## config.mk

```make
export PLATFORM = asap7
export DESIGN_NAME = gmem_rd_master
export DESIGN_NICKNAME = d
export VERILOG_FILES = /design/src/rtl/gmem_rd_master.sv
export SDC_FILE = /design/constraint.sdc
export NUM_CORES = 1
export LEC_CHECK = 0
export BUFFER_PORTS_ARGS = -buffer_cell BUFx2_ASAP7_75t_R
export CAP_MARGIN = 20
export CORE_ASPECT_RATIO = 1.2
export CORE_UTILIZATION = 55
export CORNER = TC
export CTS_CLUSTER_SIZE = 16
export DETAILED_ROUTE_END_ITERATION = 6
export PLACE_DENSITY = 0.76
export SETUP_SLACK_MARGIN = 50.0
export SYNTH_ARGS = -nofsm -noshare
export SYNTH_HDL_FRONTEND = slang
export SYNTH_SLANG_ARGS = --single-unit
```

## constraint.sdc

```tcl
# times in ps, capacitances in fF
create_clock -name clk -period 1100 [get_ports clk]
set_input_delay 110 -clock clk [delete_from_list [all_inputs] [get_ports clk]]
set_output_delay 110 -clock clk [all_outputs]
set_load 1 [all_outputs]
```

## src/rtl/gmem_rd_master.sv

```systemverilog
// Read master: splits a request into bursts of up to 256 beats and buffers the returned data in a FIFO.
// Optional watchdog: define GMEM_RD_TIMEOUT_EN.
module gmem_rd_master #(
    parameter int ADDR_W       = 32,
    parameter int DATA_W       = 64,
    parameter int ID_W         = 4,
    parameter int FIFO_DEPTH_W = 4
) (
    input  logic              clk,
    input  logic              nrst,
    input  logic              req_valid,
    output logic              req_ready,
    input  logic [ADDR_W-1:0] req_addr,
    input  logic [15:0]       req_nbeats,
    output logic              rd_valid,
    input  logic              rd_ready,
    output logic [DATA_W-1:0] rd_data,
    output logic              rd_last,
    output logic              busy,
    output logic              err,
    output logic [ADDR_W-1:0] m0_araddr,
    output logic [7:0]        m0_arlen,
    output logic              m0_arvalid,
    input  logic              m0_arready,
    output logic [ID_W-1:0]   m0_arid,
    input  logic [DATA_W-1:0] m0_rdata,
    input  logic              m0_rlast,
    input  logic              m0_rvalid,
    output logic              m0_rready,
    input  logic [ID_W-1:0]   m0_rid
);
    localparam int unsigned BYTES = DATA_W / 8;
    localparam int unsigned DEPTH = 1 << FIFO_DEPTH_W;

    typedef enum logic [1:0] {IDLE, ADDR, DATA} state_t;

    state_t              state;
    logic [ADDR_W-1:0]   next_addr;
    logic [16:0]         remaining;
    logic [7:0]          beat_cnt;

    logic [DATA_W:0]     fifo_mem [DEPTH];
    logic [FIFO_DEPTH_W-1:0] wr_ptr;
    logic [FIFO_DEPTH_W-1:0] rd_ptr;
    logic [FIFO_DEPTH_W:0]   fifo_cnt;
    logic                fifo_full;
    logic                fifo_empty;

    logic                ar_hs;
    logic                push;
    logic                pop;
    logic                beat_last;
    logic                req_last;
    logic                beat_err;
    logic [16:0]         burst_beats;
    logic [ADDR_W-1:0]   burst_bytes;

    function automatic logic [7:0] burst_len(input logic [16:0] beats);
        if (beats > 17'd256) return 8'hFF;
        return 8'(beats - 17'd1);
    endfunction

    always_comb begin
        fifo_full   = fifo_cnt[FIFO_DEPTH_W];
        fifo_empty  = (fifo_cnt == '0);
        req_ready   = (state == IDLE);
        m0_rready   = (state == DATA) && !fifo_full;
        rd_valid    = !fifo_empty;
        busy        = (state != IDLE) || !fifo_empty;
        m0_arid     = '0;
        ar_hs       = m0_arvalid && m0_arready;
        push        = m0_rvalid && m0_rready;
        pop         = rd_valid && rd_ready;
        burst_beats = {9'd0, m0_arlen} + 17'd1;
        burst_bytes = ADDR_W'(burst_beats * BYTES);
        // remaining already excludes the current burst once DATA is entered
        beat_last   = (beat_cnt == m0_arlen);
        req_last    = beat_last && (remaining == '0);
        beat_err    = (m0_rlast != beat_last) || (m0_rid != '0);
        rd_data     = fifo_mem[rd_ptr][DATA_W-1:0];
        rd_last     = fifo_mem[rd_ptr][DATA_W];
    end

`ifdef GMEM_RD_TIMEOUT_EN
    logic [9:0] wd_cnt;
`endif

    always_ff @(posedge clk) begin
        if (nrst) begin
            state      <= IDLE;
            remaining  <= '0;
            next_addr  <= '0;
            beat_cnt   <= '0;
            m0_araddr  <= '0;
            m0_arlen   <= '0;
            m0_arvalid <= 1'b0;
            err        <= 1'b0;
`ifdef GMEM_RD_TIMEOUT_EN
            wd_cnt     <= '0;
`endif
        end else begin
            case (state)
                IDLE: begin
                    if (req_valid) begin
                        m0_araddr  <= req_addr;
                        remaining  <= {1'b0, req_nbeats} + 17'd1;
                        m0_arlen   <= burst_len({1'b0, req_nbeats} + 17'd1);
                        m0_arvalid <= 1'b1;
                        state      <= ADDR;
                    end
                end
                ADDR: begin
                    if (ar_hs) begin
                        m0_arvalid <= 1'b0;
                        remaining  <= remaining - burst_beats;
                        next_addr  <= m0_araddr + burst_bytes;
                        beat_cnt   <= '0;
                        state      <= DATA;
                    end
                end
                DATA: begin
                    if (push) begin
                        beat_cnt <= beat_cnt + 8'd1;
                        if (beat_err) err <= 1'b1;
                        // burst end follows the beat count, not m0_rlast
                        if (beat_last) begin
                            if (remaining != '0) begin
                                m0_araddr  <= next_addr;
                                m0_arlen   <= burst_len(remaining);
                                m0_arvalid <= 1'b1;
                                state      <= ADDR;
                            end else begin
                                state <= IDLE;
                            end
                        end
                    end
                end
                default: state <= IDLE;
            endcase
`ifdef GMEM_RD_TIMEOUT_EN
            if (state == IDLE || ar_hs || push) begin
                wd_cnt <= '0;
            end else if (wd_cnt == 10'h3FF) begin
                wd_cnt     <= '0;
                err        <= 1'b1;
                m0_arvalid <= 1'b0;
                state      <= IDLE;
            end else begin
                wd_cnt <= wd_cnt + 10'd1;
            end
`endif
        end
    end

    always_ff @(posedge clk) begin
        if (push) fifo_mem[wr_ptr] <= {req_last, m0_rdata};
    end

    always_ff @(posedge clk) begin
        if (nrst) begin
            wr_ptr   <= '0;
            rd_ptr   <= '0;
            fifo_cnt <= '0;
        end else begin
            if (push) wr_ptr <= wr_ptr + FIFO_DEPTH_W'(1);
            if (pop)  rd_ptr <= rd_ptr + FIFO_DEPTH_W'(1);
            if (push && !pop)
                fifo_cnt <= fifo_cnt + (FIFO_DEPTH_W+1)'(1);
            else if (pop && !push)
                fifo_cnt <= fifo_cnt - (FIFO_DEPTH_W+1)'(1);
        end
    end

endmodule

```

==> tab_implementation.tex <==
\begin{tabular}{lr}
\hline
Metric & Value \\
\hline
\multicolumn{2}{l}{\textbf{Outcome}} \\
Run status & finished with violations \\
Failing checks & max-slew violations \\
\multicolumn{2}{l}{\textbf{Die}} \\
Width of the die & 37.0 um \\
Die area & 0.00163 sq mm \\
Height of the chip & 44.0 um \\
Area inside the core boundary & 0.00146 sq mm \\
Number of cell rows & 155 \\
I/O pin cnt & 238 \\
Initial core utilization & 55.2\% \\
\multicolumn{2}{l}{\textbf{Layout}} \\
Utilization after layout & 56.6\% \\
Final standard cell count with taps included and fillers excluded & 6725 \\
Share of final-layout standard cells stronger than drive strength 1 & 19.3\% \\
\# nets final & 6451 \\
Layout Area Growth over Synthesis & 2.48\% \\
Fill cell instance count of the final layout & 7419 \\
Antenna cell count & 0 \\
Final cell area excluding filler cells & 827 sq um \\
\multicolumn{2}{l}{\textbf{Worst hold path}} \\
Path type of the worst min-delay path & input port to flop \\
Startpoint of the most critical hold path & m0\_arready \\
Hold path cells & 3 \\
Hold path endpoint & state[0] \\
\multicolumn{2}{l}{\textbf{Yosys}} \\
Number of warnings reported in the yosys synthesis log & 1 \\
Post-synth design cell area & 807 sq um \\
Cell accounting for the most synthesized area & DFFHQNx1\_ASAP7\_75t\_R \\
Sequential share of the synthesized area & 41.8\% \\
Average size of a mapped cell & 0.124 sq um \\
Post-synthesis sequential element count & 1158 \\
Asr flop ratio synth & 0\% \\
Distinct cells, synth & 37 \\
Top-area cell type share of the netlist area & 41.8\% \\
Top cells by area in the synthesized netlist & DFFHQNx1\_ASAP7\_75t\_R 42\%, AO21x1\_ASAP7\_75t\_R 14\%, NOR2x1\_ASAP7\_75t\_R 12\%, OA211x2\_ASAP7\_75t\_R 7.6\%, NAND2x1\_ASAP7\_75t\_R 5.7\% \\
Count of mapped cells out of synthesis & 6533 \\
Most used flip-flop cell after synthesis & DFFHQNx1\_ASAP7\_75t\_R \\
\multicolumn{2}{l}{\textbf{Worst setup path}} \\
Worst endpoint data arrival time & 722 ps \\
Reg-to-reg setup timing slack & 470 ps \\
Launching element type of the critical path & flop \\
Worst path required time & 990 ps \\
R2r worst-path depth & 7 \\
Start-to-end type of the worst setup path & flop to primary output \\
Beginning of the worst register-to-register path & state[0] \\
Critical R2R Capture & fifo\_mem[1][32] \\
Capturing element type of the critical path & primary output \\
Largest fanout on the critical path & 153 \\
\multicolumn{2}{l}{\textbf{Clocking}} \\
Root Buffer Master & BUFx8\_ASAP7\_75t\_R \\
Hold-fix buffers, CTS & 0 \\
Later-pin clock latency in the skew report & 108 ps \\
Deepest clock path buffer count & 3 \\
Post-CTS setup-driven buffer insertion count & 0 \\
Inserted Clock Buffers & 82 \\
Total number of H-tree levels & 3 \\
Clock net sink count & 1158 \\
Resize count post-CTS & 0 \\
Clock tree from TritonCTS & done \\
Clock-pin slew reported for the worst setup and hold paths after clock tree synthesis & 14 ps \\
\multicolumn{2}{l}{\textbf{Timing}} \\
Worst slew margin relative to its limit & -38.9\% \\
Minimum period implied by the final worst setup slack & 832 ps \\
Worst Max-Slew Pin Slew & 445 ps \\
Worst hold slack & 45.0 ps \\
Fraction of the cycle the final worst path needs & 75.6\% \\
Count of final setup violators & 0 \\
Final number of max-transition violations & 195 \\
Highest attainable clock frequency & 1.20 GHz \\
RSZ-0062 raised after global routing & false \\
Final worst slack & 268 ps \\
Setup TNS & 0 ps \\
Max Clock Skew & 11.7 ps \\
Count of final hold-check violations & 0 \\
\multicolumn{2}{l}{\textbf{Global route}} \\
GRT Resource Usage Total & 12.0\% \\
Via count of the first global-routing pass & 48578 \\
Overall overflow remaining after global route & 0 \\
M3 Resource Use GR & 24.6\% \\
GR Util M4 & 2.36\% \\
First-pass GRT wire length & 25400 um \\
Busiest layer in global routing & M2 \\
Global-route M2 utilization & 28.6\% \\
Largest net degree at the start of global routing & 176 \\
\multicolumn{2}{l}{\textbf{Drt}} \\
Number of violations reported at the end of detailed-routing iteration 0 & 1286 \\
Routed wire per std cell & 2.48 um \\
Final wirelength & 16700 um \\
M2 WL & 6450 um \\
Number of routed nets with antenna violations & 0 \\
Vias post-DR & 53922 \\
Per-cell via count in the routed design & 8.02 \\
Length of the first detailed-routing pass in iterations & 4 \\
DR WL M4 & 1660 um \\
Residual DRC count & 0 \\
Length of routed M3 wiring & 8060 um \\
\multicolumn{2}{l}{\textbf{Placement}} \\
Buffers on Ports & 233 \\
Number of placed instances with taps included & 6626 \\
Final weighted congestion of routability-driven global placement & 0.549 \\
Dpl hpwl & 9130 um \\
Standard cell area after detailed placement & 799 sq um \\
Worst setup slack after placement & 445 ps \\
\multicolumn{2}{l}{\textbf{Flow run}} \\
Number of maximum-capacitance constraint violations & 0 \\
\multicolumn{2}{l}{\textbf{Power and ir drop}} \\
Static Leakage & 778 nW \\
Power density normalized to cell area & 4040 mW/mm\^{}2 \\
Worst vdd rail ir drop & 2.42 mV \\
Post-layout power & 3.34 mW \\
\hline
\end{tabular}
-- cells in the mapped netlist, drive strengths merged (7+ instances only) --
cell / instances
AND2: 49
AND3: 112
AND4: 14
AND5: 10
AO21: 1318
AO221: 7
AO32: 19
AOI21: 11
AOI211: 7
BUF: 579
DFFHQN: 1158
INV: 547
MAJ: 7
NAND2: 523
NOR2: 1070
OA21: 82
OA211: 523
OA22: 8
OAI21: 100
OAI22: 7
OR2: 78
OR3: 176
OR4: 19
OR5: 9
XNOR2: 60
XOR2: 20
-- layer usage --
| metal | vias up | part of all wire [%] |
|---|---|---|
| M7 | - | 0 |
| M6 | 0 | 0.042 |
| M5 | 2 | 3.0 |
| M4 | 322 | 10 |
| M3 | 2828 | 48 |
| M2 | 29603 | 39 |
| M1 | 21167 | - |
-- power by group --
| part | switching [mW] | leakage (nW) | total, mW | internal [mW] |
|---|---|---|---|---|
| clock | 0.437 | 41.6 | 0.938 | 0.501 |
| combinational | 0.477 | 489 | 0.997 | 0.520 |
| sequential | 0.0611 | 248 | 1.40 | 1.34 |
-- cell usage in the layout, fill, tap and decap left out, types with 25 or more instances in the layout --
cell type and count:
AND2x2_ASAP7_75t_R 49, AND3x1_ASAP7_75t_R 112, AO21x1_ASAP7_75t_R 1318, BUFx16f_ASAP7_75t_R 74, BUFx2_ASAP7_75t_R 245, BUFx3_ASAP7_75t_R 25, DFFHQNx1_ASAP7_75t_R 1153, INVx1_ASAP7_75t_R 542
NAND2x1_ASAP7_75t_R 523, NOR2x1_ASAP7_75t_R 1070, OA211x2_ASAP7_75t_R 523, OA21x2_ASAP7_75t_R 82, OAI21x1_ASAP7_75t_R 100, OR2x2_ASAP7_75t_R 78, OR3x1_ASAP7_75t_R 176, XNOR2x2_ASAP7_75t_R 58
-- cell families after synthesis --
group | share of synthesized area (%)
and+or+nand+nor | 22.5
DFF | 41.8
other | 0.00542
adders and majority gates | 0.240
AOI/OAI and AO/OA | 25.6
buffers and inverters | 8.23
xor gates and xnor gates | 1.59
-- registers in the layout, indices dropped and copies added, names as in the netlist, named ones only --
signal	cells
fifo_mem	1040
m0_araddr	32
next_addr	32
remaining	17
beat_cnt	8
m0_arlen	8
fifo_cnt	5
rd_ptr	4
wr_ptr	4
state	2
err	1
m0_arvalid	1
-- worst max-delay path by stage --
| stage | end | slack, ps | depth (start not counted) |
|---|---|---|---|
| final | rd_data[8] | 268 | 7 |
| after CTS | rd_data[1] | 325 | 7 |
| after global routing | rd_data[1] | 282 | 7 |
| after global placement | rd_data[1] | 443 | 7 |
| after detailed placement | rd_data[1] | 445 | 7 |
| after floorplan | next_addr[27] | 630 | 12 |
-- area by class of cell --
type	instances	area, sq um	area share (%)
clock buffers	95	26.2	3.17
inverters	547	24.1	2.91
repair buffers	282	23.5	2.84
well taps	388	11.3	1.37
multi-input cells	4248	403	48.7
tie cells	4	0.175	0.0212
flip-flops and latches	1158	338	40.8
clock inverters	3	1.11	0.134
-- critical path: stages, from the launching register on --
cell	delay [ps]
DFFHQNx3_ASAP7_75t_R	122
BUFx10_ASAP7_75t_R	62
BUFx6f_ASAP7_75t_R	106
OA211x2_ASAP7_75t_R	73
OR3x1_ASAP7_75t_R	29
AND3x1_ASAP7_75t_R	20
AO21x1_ASAP7_75t_R	35
BUFx2_ASAP7_75t_R	29
No activity file was read; power rests on OpenSTA's default activity.
